$ cat src/rtl/wave_display_pkg.sv
// Shared constants, FSM encoding and stage-1 record for the waveform display pipeline.
package wave_display_pkg;

    localparam logic [10:0] X_BASE_DEF = 11'd256;
    localparam int          WIN_W      = 512;
    localparam int          WIN_H      = 512;
    localparam logic [23:0] COLOR_DEF  = 24'hFFFFFF;
    localparam logic [23:0] GRID_COLOR = 24'h404040;

    typedef enum logic [1:0] {
        IDLE_S = 2'b01,
        DRAW_S = 2'b10
    } state_e;

    typedef struct packed {
        logic       in_win;
        logic       valid;
        logic [7:0] y_d;
        logic       col_new;
        logic       first;
    } s1_t;

    // Screen rows grow downward, so a large sample must land near the top.
    function automatic logic [7:0] plot_level(input logic [7:0] cur);
        return 8'd255 - cur;
    endfunction

endpackage

$ cat src/rtl/wave_line_compare.sv
// Lit test for one pixel: is the row inside the span joining two plotted levels.
module wave_line_compare
    import wave_display_pkg::*;
(
    input  logic       en,
    input  logic [7:0] prev_t,
    input  logic [7:0] t,
    input  logic [7:0] y_d,
    output logic       lit
);

    logic [7:0] lo;
    logic [7:0] hi;

    always_comb begin
        lo  = (prev_t < t) ? prev_t : t;
        hi  = (prev_t < t) ? t : prev_t;
        lit = en && (y_d >= lo) && (y_d <= hi);
    end

endmodule

$ cat src/rtl/wave_display_pipe.sv
// Draws the captured half of the sample RAM as a connected line in a 512x512 window.
// Optional background grid when WAVE_DISPLAY_GRID_EN is defined.
module wave_display_pipe
    import wave_display_pkg::*;
#(
    parameter logic [23:0] COLOR  = COLOR_DEF,
    parameter logic [10:0] X_BASE = X_BASE_DEF
) (
    input  logic        clk,
    input  logic        reset,
    input  logic [10:0] x,
    input  logic [9:0]  y,
    input  logic        valid,
    input  logic        read_index,
    input  logic [7:0]  read_value,
    output logic [8:0]  read_address,
    output logic        valid_pixel,
    output logic [7:0]  r,
    output logic [7:0]  g,
    output logic [7:0]  b,
    output logic        wave_display_idle
);

    logic [10:0] xo_full;
    logic [8:0]  xo;
    logic        in_win;

    always_comb begin
        xo_full = x - X_BASE;
        xo      = xo_full[8:0];
        in_win  = valid && (x >= X_BASE) && (int'(xo_full) < WIN_W) && !y[9];
    end

    state_e      state_q, state_d;
    logic        idx_q, idx_d;
    logic [8:0]  addr_q, addr_d;
    s1_t         s1_q, s1_d;
    logic [7:0]  prev_t_q, prev_t_d;
    logic [23:0] rgb_q, rgb_d;
    logic        vp_q, vp_d;

    always_comb begin
        state_d = state_q;
        idx_d   = idx_q;
        case (state_q)
            IDLE_S: begin
                if (valid && (y == 10'd0) && (x == 11'd0)) begin
                    state_d = DRAW_S;
                    idx_d   = ~read_index;
                end
            end
            DRAW_S: begin
                if (y == 10'(WIN_H)) state_d = IDLE_S;
            end
            default: state_d = IDLE_S;
        endcase
    end

    always_comb begin
        addr_d = in_win ? {idx_q, xo[8:1]} : addr_q;
        s1_d.in_win  = in_win;
        s1_d.valid   = valid;
        s1_d.y_d     = y[8:1];
        s1_d.col_new = ~xo[0];
        s1_d.first   = (xo == 9'd0);
    end

    assign read_address = addr_d;

    // Stage 2: read_value belongs to the pixel held in s1_q.
    logic [7:0] t;
    logic [7:0] ref_t;
    logic       lit;
    logic       grid_hit;

    // prev_t holds the previous sample's level for both columns of a pair, so it
    // advances on the pair's second column; the first column of a line restarts it.
    always_comb begin
        t        = plot_level(read_value);
        ref_t    = s1_q.first ? t : prev_t_q;
        prev_t_d = prev_t_q;
        if (s1_q.in_win && (s1_q.first || !s1_q.col_new)) prev_t_d = t;
    end

    wave_line_compare u_cmp (
        .en     (s1_q.in_win),
        .prev_t (ref_t),
        .t      (t),
        .y_d    (s1_q.y_d),
        .lit    (lit)
    );

`ifdef WAVE_DISPLAY_GRID_EN
    logic grid_q, grid_d;

    always_comb grid_d = (xo[5:0] == 6'd0) || (y[5:0] == 6'd0);

    always_ff @(posedge clk or posedge reset) begin
        if (reset) grid_q <= 1'b0;
        else       grid_q <= grid_d;
    end

    assign grid_hit = s1_q.in_win && grid_q;
`else
    assign grid_hit = 1'b0;
`endif

    always_comb begin
        rgb_d = 24'h0;
        if (lit)           rgb_d = COLOR;
        else if (grid_hit) rgb_d = GRID_COLOR;
        vp_d = s1_q.valid;
    end

    always_ff @(posedge clk or posedge reset) begin
        if (reset) begin
            state_q  <= IDLE_S;
            idx_q    <= 1'b0;
            addr_q   <= 9'd0;
            s1_q     <= '0;
            prev_t_q <= 8'd0;
            rgb_q    <= 24'h0;
            vp_q     <= 1'b0;
        end else begin
            state_q  <= state_d;
            idx_q    <= idx_d;
            addr_q   <= addr_d;
            s1_q     <= s1_d;
            prev_t_q <= prev_t_d;
            rgb_q    <= rgb_d;
            vp_q     <= vp_d;
        end
    end

    assign {r, g, b}         = rgb_q;
    assign valid_pixel       = vp_q;
    assign wave_display_idle = (state_q == IDLE_S);

endmodule
$ cat config.mk
export PLATFORM = ihp-sg13g2
export DESIGN_NAME = wave_display_pipe
export DESIGN_NICKNAME = d
export VERILOG_FILES = /design/src/rtl/wave_display_pkg.sv /design/src/rtl/wave_line_compare.sv /design/src/rtl/wave_display_pipe.sv
export SDC_FILE = /design/constraint.sdc
export NUM_CORES = 1
export LEC_CHECK = 0
export BUFFER_PORTS_ARGS = -buffer_cell sg13g2_buf_4
export CORE_UTILIZATION = 48
export CTS_CLUSTER_SIZE = 4
export DETAILED_ROUTE_END_ITERATION = 6
export PLACE_DENSITY = 0.8
export SYNTH_ARGS = -nofsm -noshare
export SYNTH_HDL_FRONTEND = slang
export SYNTH_SLANG_ARGS = --single-unit
export TNS_END_PERCENT = 5
$ cat constraint.sdc
create_clock -name clk -period 1.47 [get_ports clk]
set_input_delay 0.0735 -clock clk [delete_from_list [all_inputs] [get_ports clk]]
set_output_delay 0.0735 -clock clk [all_outputs]
set_load 0.05 [all_outputs]
---- Word level (Yosys, flattened, before mapping) ----
Index checks and enable logic that the tools add are counted.
Widths: inputs -> output; s select.
word-level totals
  register bits after elaboration ......... 57
  output and inout port bits .............. 35
cells by class
  $add $sub $neg .......................... 2
  bitwise logic cells ..................... 2
  order comparisons ....................... 5
  multiplexer cells ....................... 8
  eq/ne operators ......................... 5
  reduce and logical (&&, ||, !) cells .... 16
operators by type and width
  kind                   count
  $mux 24                1
  $mux 8                 3
  $ge 11x9->1 const B    1
  $logic_not 11->1       1
  $lt 11x10->1 const B   1
  $sub 11x9->11 const B  1
  $eq 10x10->1 const B   1
  $logic_not 10->1       1
  $logic_not 9->1        1
  $mux 9                 1
  $ge 8x8->1             1
  $le 8x8->1             1
  $logic_and 1x1->1      8
  $lt 8x8->1             1
  $sub 8x8->8 const A    1
  $mux 2                 2
  $pmux 2 s2             1
  $reduce_and 2->1       2
  $eq 2x1->1 const B     1
  $eq 2x2->1 const B     1
  $logic_not 1->1        2
  $ne 2x1->1 const B     1
  $ne 2x2->1 const B     1
  $not 1->1              2
  $logic_or 1x1->1       1

---- Longest topological paths before layout ----
Gate-level depths: netlist of run 1.
  depth after elaboration ................. 8
  mapped depth ............................ 12
  gate-level depth less buffers ........... 10

---- Cells and area by module ----
From an unflattened synthesis of run 1, not the netlist that was laid out.
second synthesis, totals
  cells, all modules ...................... 246
  area total of the unflattened synthesis .. 3795.5 um2
modules (own cells, without submodules)
  module             seq. area each (um2)  instances  area an instance (um2)  cells each
  wave_display_pipe  1665.6                1          2652.7                  130
  wave_line_compare  0.0                   1          1142.9                  116

---- Worst setup path before layout of run 1 ----
No wires, ideal clock.
  path type ............................... reg-to-reg
  start point ............................. reg prev_t_q[3]
  end point ............................... reg rgb_q[22]
  setup time .............................. 0.118 ns
  cell stages (with the launch flop) ...... 12
  required time ........................... 1.352 ns
  arrival time ............................ 1.430 ns
  setup slack ............................. -0.077 ns
  clock period less this slack ............ 1.547 ns
  path through ............................ dfrbpq_1 -> nor2_2 -> nor4_1 -> a221oi_1 -> nor3_2 -> buf_8 -> mux2_2 -> mux2_1 -> nand4_1 -> a21o_1 -> a21oi_1 -> nor2b_1
between the ends
  cells in the longest elaborated chain, start to end .. 7
  elaborated cells between the ends (all ways) .. 9
RTL lines
  item                    line                                              text
  from (decl)             wave_display_pipe.sv:38                           logic [7:0] prev_t_q, prev_t_d;
  from (signal assigned)  wave_display_pipe.sv:129                          prev_t_q <= prev_t_d;
  $mux 8 (*)              wave_display_pipe.sv:80                           ref_t = s1_q.first ? t : prev_t_q;
  $lt 8x8->1              wave_line_compare.sv:16, wave_line_compare.sv:17
  $mux 8                  wave_line_compare.sv:16                           lo = (prev_t < t) ? prev_t : t;
  $ge 8x8->1              wave_line_compare.sv:18                           lit = en && (y_d >= lo) && (y_d <= hi);
  $logic_and 1x1->1       wave_line_compare.sv:18
  $logic_and 1x1->1 (*)   wave_line_compare.sv:18
  named net lit           wave_display_pipe.sv:73                           logic lit;
  $mux 24 (*)             wave_display_pipe.sv:110                          if (lit) rgb_d = COLOR;
  to (signal assigned)    wave_display_pipe.sv:130                          rgb_q <= rgb_d;
  to (decl)               wave_display_pipe.sv:39                           logic [23:0] rgb_q, rgb_d;
The timed path passes the listed nets; every way through them passes the cells marked *.
A chain may end at the register's enable or synchronous reset.

---- Final worst setup path of run 1 ----
  start point ............................. reg prev_t_q[5]
  end point ............................... reg rgb_q[22]
Same word-level chain as after synthesis.

==> results.toml, run 1 <==
[synthesis]
post_synth_num_cell_types = 29
synthXorXnorAreaFrac_pct = 1.58
synth_top_cells_by_area = "sg13g2_dfrbpq_1 45%, sg13g2_o21ai_1 6.7%, sg13g2_mux2_1 6.4%"
syn_area_sq_um = 3680
ys_seq_elements = 34
fraction_of_synthesized_area_in_multiplexers_pct = 11.3
fraction_of_synthesized_cell_area_taken_by_the_top_area_cell_type_pct = 45.2
synth_compound_area_share_pct = 12.1
synthDominantAreaCellType = "sg13g2_dfrbpq_1"
main_combinational_cell_family_by_area_after_synthesis = "simple AND/OR/NAND/NOR gates"
synth_nets = 276
ys.flop_type = "sg13g2_dfrbpq_1"
synth-simple-area-share_pct = 20.3
yosysWarnings = 1
synth_area_per_inst_sq_um = 15.2
gate_count_of_the_mapped_netlist = 243
ys_seq_area_share_pct = 45.2

[floorplan]
die_w_um = 123
placeableCoreArea_sq_um = 7220
floorplan.io_pins = 68
fp.dieArea_sq_um = 15000
chipHeight_um = 123
placement_rows = 22
initial_utilization_pct = 51.0
n_tap_cell = 0

[sta]
slew_headroom_pct = 88.2
finalHoldViolations = 0
final_min_period_over_clock_period_pct = 104
rsz0062_at_grt = "yes"
post-route-worst-setup-slack_ns = -0.0586
timing.clock.skew_ns = 0.0115
finalMaxSlewViolations = 0
layout_min_cycle_time_ns = 1.53
setup_viol = 1
worst_pin_slew_ns = 0.295
fin_hold_ws_ns = 0.0199
fanout_violations = 0
max_clock_freq_ghz = 0.654

[drt]
detailroute.via_count = 1914
routed_wirelength_um = 7750
drt-pass1-iter-count = 4
detail_route.drc_violations = 0
vias_cell = 5.47
detailed_route_wire_length_per_cell_um = 22.1
drt.antenna.violating_nets = 0
drtIter0Drc = 64

[pwr]
ir_worst_vdd_mv = 6.16
register_share_of_total_power_pct = 50.4
leakage_nw = 172
net-switching-power_w = 0.000776
pwr-share-clk_pct = 15.7
power_share_of_the_combinational_group_pct = 33.8
power_switching_share_pct = 26.8
power_report.internal_total_w = 0.00212
power.density_cell_area_nw_per_um2 = 566

[cells_and_area]
fin_area_sq_um = 5120
finalNetCount = 379
non_filler_instances = 350
areaGrowthSynthToFinish_pct = 39.1
area.sequential_sq_um = 1670
antenna_cells_inserted = 0
fillcell_total = 344
mostFrequentLayoutCells = "77 x sg13g2_buf_4, 37 x sg13g2_buf_1, 30 x sg13g2_dfrbpq_1"
finish.utilization_pct = 70.9
final_common_cell = "sg13g2_buf_4"
multi_input_area_sq_um = 1690
post_route_cells_drive_above_1_share_pct = 29.7

[global_routing]
grt_start_max_net_pins = 9
antenna_found_initial = 0
metal2_usage_pct = 17.8
globalRoute.totalOverflow = 0
grt_pass1_vias = 2004
grt_first_pass_wirelength_um = 12300
grt-busiest-layer = "Metal2"
global_route.usage.total_pct = 7.23
fraction_of_metal3_tracks_used_by_global_routing_pct = 11.6
grtUsagemetal4_pct = 0.276

[worst_setup_path]
critPathMaxFanout = 3
setup.worst_path.start_class = "flop"
setup.worst_path.class = "flop to flop"
cp-startpoint = "prev_t_q[5]"
rr_startpoint = "prev_t_q[5]"
worst_ep_required_time_ns = 1.59
worstSetupEndpointType = "flop"
cp.arrival_ns = 1.65

[placement]
dp_worst_setup_slack_ns = -0.0724
place_inst = 323
routabilityCongestion = 0.559
detailed_place_hpwl_um = 6330
placedInstanceArea_sq_um = 4760
io_buffers = 67

[flow_run]
drv.max_cap_violation_count = 0

[status]
violations = "setup timing"
status = "finished, violations left"

[cts]
tritoncts_num_sinks = 34
tritoncts = "built"
htree_levels = 3
clkLatencyLatePin_ns = 0.23
cts_inserted_buffers = 9
clock_path_buffers = 2
clock-root-buffer = "sg13g2_buf_4"
cts.clk_slew.worst_paths_ns = 0.05

[hold_path]
hp-class = "input pin to flop"
hold_path_startpoint = "read_value[0]"
-- power by group through the flow --
stage | logic [W] | registers (W) | clock network [W]
floorplan | 0.000634 | 0.00147 | 0
global placement | 0.000912 | 0.00147 | 0
detailed placement | 0.000937 | 0.00147 | 0
CTS | 0.000962 | 0.00146 | 0.000462
global route | 0.00106 | 0.00147 | 0.000502
finish | 0.000981 | 0.00146 | 0.000456
-- routing by layer --
metal   vias up  wire (um)
Metal1     1042          -
Metal2      822       4070
Metal3       50       3390
Metal4        0        300
Metal5        -          0
-- cell type report --
class / count / area share (%)
clock inverter: 6 / 0.637
inverter: 21 / 2.23
clock buffer: 9 / 2.55
multi-input combinational: 160 / 33.1
sequential: 34 / 32.6
timing repair buffer: 120 / 28.9
-- cell families (layout without fill, tap and decap cells) --
logic type,Yosys count,count (layout)
DFF,34,34
AOI/OAI and AO/OA,47,47
xor gates and xnor gates,4,4
buffers and inverters,49,156
and+or+nand+nor,87,87
muxes,22,22
-- sequential cells by signal, summed over array words and instances, names as in the netlist --
name and cells:
addr_q 9, idx_q 1, prev_t_q 8, rgb_q 1
s1_q 11, state_q 2, valid_pixel 1, vp_d 1
-- timing repair --
item	4_1_cts	5_1_grt
pin swaps	4	2
resized for setup	2	5
setup buffers	2	0
hold buffers	10	0
endpoints found under the hold margin	10	0
endpoints found under the setup margin	1	9
-- critical path: stages (launching register included) --
cell and delay [ns]:
sg13g2_dfrbpq_1 0.20, sg13g2_nor2_1 0.05, sg13g2_o21ai_1 0.11, sg13g2_a21oi_1 0.12
sg13g2_nor3_2 0.13, sg13g2_buf_2 0.12, sg13g2_mux2_2 0.19, sg13g2_mux2_1 0.14
sg13g2_nand4_1 0.12, sg13g2_a21o_1 0.14, sg13g2_a21oi_1 0.07, sg13g2_nor2b_1 0.04
-- synthesized netlist by cell type (3+ instances only) --
library cell and n:
sg13g2_a21o_1 3, sg13g2_a21oi_1 14, sg13g2_and2_1 4, sg13g2_buf_1 26
sg13g2_dfrbpq_1 34, sg13g2_inv_1 21, sg13g2_mux2_1 13, sg13g2_mux2_2 9
sg13g2_nand2_1 25, sg13g2_nand2b_1 4, sg13g2_nand3_1 5, sg13g2_nand4_1 4
sg13g2_nor2_1 22, sg13g2_nor2b_1 3, sg13g2_nor3_1 6, sg13g2_nor4_1 6
sg13g2_o21ai_1 27
-- worst paths after layout --
path / endpoint / cells after the start / slack, ns
setup reg to reg: rgb_q[22] / 11 / -0.06
hold / removal: prev_t_q[0] / 2 / 0.02
setup / recovery: rgb_q[22] / 11 / -0.06
max in group asynchronous: s1_q[6] / 4 / 0.91
hold reg to reg: valid_pixel / 0 / 0.20
min in group asynchronous: addr_q[0] / 2 / 0.12
-- per-stage QoR --
step           setup TNS, ns  power (W)
4_1_cts              -0.0478    0.00289
5_1_grt               -0.178    0.00303
3_3_place_gp         -0.0494    0.00238
3_5_place_dp         -0.0724    0.00241
6_report             -0.0586    0.00290
2_1_floorplan        -0.0328    0.00211
Power figures use the tool's default switching activity.
==> inputs of run 2 (changes only) <==
--- a/config.mk
+++ b/config.mk
@@ -9,7 +9,9 @@
 export CORE_UTILIZATION = 48
 export CTS_CLUSTER_SIZE = 4
 export DETAILED_ROUTE_END_ITERATION = 6
+export GPL_TIMING_DRIVEN = 0
 export PLACE_DENSITY = 0.8
+export REMOVE_ABC_BUFFERS = 1
 export SYNTH_ARGS = -nofsm -noshare
 export SYNTH_HDL_FRONTEND = slang
 export SYNTH_SLANG_ARGS = --single-unit
==> run 2 against run 1 <==
  * The flow still finishes with violations (setup timing)
  * Flip-flop and latch count stayed put
  * Power is 0.58% higher
  * Setup slack worse by 0.16 ns
  * Count of clock-buffer cells in the layout stayed put
  * Clock power hardly changed
  * Wire length is 6.9% higher
  * Clock skew is 0.0069 ns lower
  * Largest power group unchanged
==> results.toml, run 2 (synthesized netlist as in run 1, its figures left out) <==
[status]
status = "finished, violations left"
violations = "setup timing"

[worst_setup_path]
timing.critical_path.slowest_cell_delay_ns = 0.21
setup.worst_path.start_class = "flop"
worstSetupEndpointType = "flop"
cp-startpoint = "prev_t_q[1]"
r2r_slack_ns = -0.22
rr_startpoint = "prev_t_q[1]"
setup.worst_path.class = "flop to flop"
critical-path-top-delay-family = "compound AO/OA/AOI/OAI gates"
critPathMaxFanout = 8
cp.arrival_ns = 1.79
timing.critical_path.buf_inv = 2
worst_ep_required_time_ns = 1.58
reg2regPathDepth = 11
timing.critical_path.cells = "inv_1 > o21ai_1 > a221oi_1 > nor3_2 > buf_8 > mux2_1 > xnor2_1 > or4_1 > a21o_1 > a21oi_2 > nor2b_2"
critical_path.slowest_cell = "sg13g2_or4_1"
critical_path.reg2reg.endpoint = "rgb_q[22]"

[floorplan]
floorplan.io_pins = 68
n_tap_cell = 0
chipHeight_um = 123
placeableCoreArea_sq_um = 7220
initial_utilization_pct = 51.0
placement_rows = 22
fp.dieArea_sq_um = 15000
die_w_um = 123

[cts]
clock-root-buffer = "sg13g2_buf_4"
cts.clk_slew.worst_paths_ns = 0.04
clock_path_buffers = 2
tritoncts_num_sinks = 34
cts_inserted_buffers = 9
clkLatencyLatePin_ns = 0.22
htree_levels = 3
tritoncts = "built"

[cells_and_area]
fillcell_total = 347
largest_register_ffs = 11
areaGrowthSynthToFinish_pct = 36.8
finalNetCount = 364
post_route_cells_drive_above_1_share_pct = 31.9
reg_with_most_ffs = "s1_q"
mostFrequentLayoutCells = "76 x sg13g2_buf_4, 29 x sg13g2_dfrbpq_1, 27 x sg13g2_inv_1, 27 x sg13g2_o21ai_1, 26 x sg13g2_buf_1"
final_common_cell = "sg13g2_buf_4"
biggestRegsByFlops = "s1_q x11, addr_q x9, prev_t_q x8"
antenna_cells_inserted = 0

[sta]
post-route-worst-setup-slack_ns = -0.215
rsz0062_at_grt = "yes"
max_clock_freq_ghz = 0.593
final_min_period_over_clock_period_pct = 115
fanout_violations = 0
finalMaxSlewViolations = 0
finalHoldViolations = 0
setup_viol = 1
setup-tns-final_ns = -0.215
timing.clock.skew_ns = 0.00457
slew_headroom_pct = 90.1
worst_pin_slew_ns = 0.249
layout_min_cycle_time_ns = 1.69

[pwr]
ir_worst_vdd_mv = 10.4
power_consumption_w = 0.00292
power.density_cell_area_nw_per_um2 = 579
leakage_nw = 176

[global_routing]
fraction_of_metal3_tracks_used_by_global_routing_pct = 10.3
grt_pass1_vias = 1974
grt-busiest-layer = "Metal2"
global_route.usage.total_pct = 7.61
globalRoute.totalOverflow = 0
antenna_found_initial = 0
grt_first_pass_wirelength_um = 13000
grt_start_max_net_pins = 9
grtUsagemetal4_pct = 0
metal2_usage_pct = 21.6

[placement]
dp_worst_setup_slack_ns = -0.410
detailed_place_hpwl_um = 6180
io_buffers = 67
routabilityCongestion = 0.536

[hold_path]
hp-class = "input pin to flop"
worst_hold_endpoint = "prev_t_q[7]"
hold_path_startpoint = "read_value[7]"
hold-path-cell-count = 2

[drt]
drt-pass1-iter-count = 4
drt.antenna.violating_nets = 0
detail_route.drc_violations = 0
routed_wirelength_um = 8290
detailed_route_wire_length_per_cell_um = 24.7
vias_cell = 5.78
drtIter0Drc = 145
detailroute.via_count = 1937

[flow_run]
drv.max_cap_violation_count = 0
-- run 2: cell types whose count changed in the layout (fill, tap and decap cells not counted), moves of 2 or more --
cell / before / now
sg13g2_a21oi_1: 13 / 11
sg13g2_a21oi_2: 1 / 3
sg13g2_buf_2: 4 / 1
sg13g2_buf_1: 37 / 26
-- run 2: worst max path at each step --
stage	end	slack, ns	cells past startpoint
after global routing	rgb_q[22]	-0.31	11
after floorplan	b[0]	-2.07	0
after detailed placement	rgb_q[22]	-0.41	11
after CTS	rgb_q[22]	-0.14	12
final	rgb_q[22]	-0.22	11
after global placement	rgb_q[22]	-0.42	10
-- run 2: report_power, final --
group | internal [W] | switching [W] | total (W)
sequential | 0.00141 | 0.0000571 | 0.00147
combinational | 0.000471 | 0.000519 | 0.000990
clock | 0.000236 | 0.000219 | 0.000456
total | 0.00212 | 0.000796 | 0.00292
-- run 2: layout make-up --
cell class	instances	area, sq um	area share (%)
multi-input combinational	160	1730	34.3
clock inverter	6	32.7	0.648
sequential	34	1670	33.2
clock buffer	9	131	2.59
timing repair buffer	105	1360	26.9
inverter	21	114	2.27
-- run 2: stage by stage --
| step | utilization (%) | hold WS [ns] | instance area, sq um | std cells |
|---|---|---|---|---|
| after floorplan | - | 0.106 | 3450 | 215 |
| after global placement | 61.2 | 0.169 | 4420 | 282 |
| after detailed placement | 62.7 | 0.169 | 4530 | 297 |
| after CTS | 69.4 | 0.0142 | 5010 | 333 |
| after global routing | 69.8 | 0.00972 | 5040 | 335 |
| final | 69.8 | 0.0207 | 5040 | 335 |
-- run 2: metal layers --
layer   part of all wire [%]  vias up  wire length, um
Metal5                     0        -                0
Metal3                    38       64             3110
Metal4                   3.7        0              303
Metal2                    59      858             4870
Metal1                     -     1015                -
-- run 2: repair_timing --
item / CTS / global route
hold buffers: 10 / 0
endpoints found under the hold margin: 10 / 0
endpoints found under the setup margin: 1 / 1
setup buffers: 11 / 2
gates resized for setup: 18 / 2
pin swaps: 11 / 2
==> inputs of run 3 (changes only) <==
--- a/config.mk
+++ b/config.mk
@@ -6,11 +6,11 @@
 export NUM_CORES = 1
 export LEC_CHECK = 0
 export BUFFER_PORTS_ARGS = -buffer_cell sg13g2_buf_4
-export CORE_UTILIZATION = 48
+export CORE_UTILIZATION = 45
 export CTS_CLUSTER_SIZE = 4
 export DETAILED_ROUTE_END_ITERATION = 6
 export GPL_TIMING_DRIVEN = 0
-export PLACE_DENSITY = 0.8
+export PLACE_DENSITY = 0.76
 export REMOVE_ABC_BUFFERS = 1
 export SYNTH_ARGS = -nofsm -noshare
 export SYNTH_HDL_FRONTEND = slang
==> constraint.sdc (replaced) <==
create_clock -name clk -period 1.47 [get_ports clk]
set_input_delay 0.294 -clock clk [delete_from_list [all_inputs] [get_ports clk]]
set_output_delay 0.294 -clock clk [all_outputs]
set_load 0.05 [all_outputs]
==> run 3 against run 2 <==
  * The run still ends with setup timing unresolved
  * Sequential share of layout area increased by 1.1 points
  * First-iteration DRC count decreased by 14%
  * Non-clock buffer count decreased by 11
  * Largest cell class unchanged
  * Largest power group unchanged
==> results.toml, run 3 (synthesized netlist as in run 1, its figures left out) <==
[floorplan]
die_w_um = 125
floorplan.io_pins = 68
placement_rows = 23
fp.dieArea_sq_um = 15700
chipHeight_um = 125
placeableCoreArea_sq_um = 7800
n_tap_cell = 0
initial_utilization_pct = 47.2

[placement]
placedInstanceArea_sq_um = 4530
detailed_place_hpwl_um = 6300
io_buffers = 67
dp_worst_setup_slack_ns = -0.583
routabilityCongestion = 0.537

[sta]
finalHoldViolations = 0
worst_pin_slew_ns = 0.229
timing.clock.skew_ns = 0.00588
slew_headroom_pct = 90.9
final_min_period_over_clock_period_pct = 115
max_clock_freq_ghz = 0.592
rsz0062_at_grt = "yes"
layout_min_cycle_time_ns = 1.69
finalMaxSlewViolations = 0
setup_viol = 1
post-route-worst-setup-slack_ns = -0.219
fanout_violations = 0

[drt]
drtIter0Drc = 124
drt-pass1-iter-count = 4
vias_cell = 5.80
detailroute.via_count = 1880
drt.antenna.violating_nets = 0
routed_wirelength_um = 8030
detail_route.drc_violations = 0
detailed_route_wire_length_per_cell_um = 24.8

[worst_setup_path]
setup.worst_path.start_class = "flop"
cp-startpoint = "prev_t_q[6]"
rr_startpoint = "prev_t_q[6]"
worst_ep_required_time_ns = 1.56
cp.arrival_ns = 1.78
worstSetupEndpointType = "flop"
critPathMaxFanout = 7
setup.worst_path.class = "flop to flop"

[global_routing]
global_route.usage.total_pct = 7.25
antenna_found_initial = 0
grt_first_pass_wirelength_um = 12600
grt_pass1_vias = 1883
grt_start_max_net_pins = 9
globalRoute.totalOverflow = 0

[pwr]
leakage_nw = 217
ir_worst_vdd_mv = 7.75
power_consumption_w = 0.00290
power.density_cell_area_nw_per_um2 = 593

[cts]
tritoncts = "built"
cts_inserted_buffers = 9
htree_levels = 3
clkLatencyLatePin_ns = 0.22
cts-hold-fix-buffers = 0
tritoncts_num_sinks = 34
clock-root-buffer = "sg13g2_buf_4"
cts.clk_slew.worst_paths_ns = 0.04
clock_path_buffers = 2

[flow_run]
drv.max_cap_violation_count = 0

[status]
violations = "setup timing"
status = "finished, violations left"

[hold_path]
hp-class = "input pin to flop"
hold_path_startpoint = "y[1]"

[cells_and_area]
biggestRegsByFlops = "s1_q x11, addr_q x9, prev_t_q x8"
antenna_cells_inserted = 0
reg_with_most_ffs = "s1_q"
areaGrowthSynthToFinish_pct = 32.6
fin_area_sq_um = 4880
post_route_cells_drive_above_1_share_pct = 33.3
finish.utilization_pct = 62.6
mostFrequentLayoutCells = "77 x sg13g2_buf_4, 29 x sg13g2_dfrbpq_1, 27 x sg13g2_o21ai_1"
largest_register_ffs = 11
finalNetCount = 353
final_common_cell = "sg13g2_buf_4"
[run 3: cell count changes in the layout (fill, tap and decap cells not counted), sizes merged]
cell | previous run | this run
dlygate4sd3 | 10 | 0
buf | 104 | 103
[run 3: layer usage]
layer / vias up / wire length (um) / GRT usage, %
Metal4: 3 / 254 / 0
Metal5: - / 21 / 0
Metal2: 827 / 4170 / 19.0
Metal1: 989 / - / -
Metal3: 61 / 3580 / 11.0
[run 3: area by class of cell]
class	count	area (sq um)
inverters	21	120
repair buffers	94	1190
clock inverters	6	32.7
flip-flops and latches	34	1670
fillers	412	2920
clock buffers	9	131
multi-input cells	160	1730
[run 3: critical path, cell delays in order (launching register included)]
cell             delay (ns)
sg13g2_dfrbpq_1        0.22
sg13g2_nor2_1          0.05
sg13g2_o21ai_1         0.15
sg13g2_a21oi_2         0.11
sg13g2_nor3_2          0.17
sg13g2_buf_8           0.13
sg13g2_mux2_2          0.20
sg13g2_xor2_1          0.09
sg13g2_nand4_1         0.12
sg13g2_buf_1           0.11
sg13g2_nor3_2          0.09
sg13g2_a21oi_2         0.05
sg13g2_nor2b_1         0.07
[run 3: where the power goes]
| group | switching (W) | internal, W |
|---|---|---|
| clock network | 0.000226 | 0.000236 |
| registers | 0.0000577 | 0.00141 |
| logic | 0.000514 | 0.000450 |
[run 3: worst paths after layout]
kind                                    end  slack, ns  cells past startpoint
worst max-delay path              rgb_q[22]      -0.22                     12
worst min register to register  valid_pixel       0.20                      0
worst max register to register    rgb_q[22]      -0.22                     12
min in group asynchronous       prev_t_q[1]       0.49                      3
max in group asynchronous           s1_q[5]       0.64                      4
worst min-delay path                s1_q[2]       0.16                      1
[run 3: stage by stage]
step	hold WS, ns	instances	setup TNS, ns
3_3_place_gp	0.185	282	-0.969
2_1_floorplan	0.184	215	-55.31
6_report	0.162	324	-0.219
3_5_place_dp	0.187	297	-1.17
4_1_cts	0.149	324	-0.157
5_1_grt	0.135	324	-0.304
[run 3: timing repair]
action	in CTS	in global routing
setup endpoints to repair	8	8
setup buffers	12	0
cloned	0	0
endpoints found under the hold margin	0	0
pin swaps	11	0
gates resized for setup	18	4
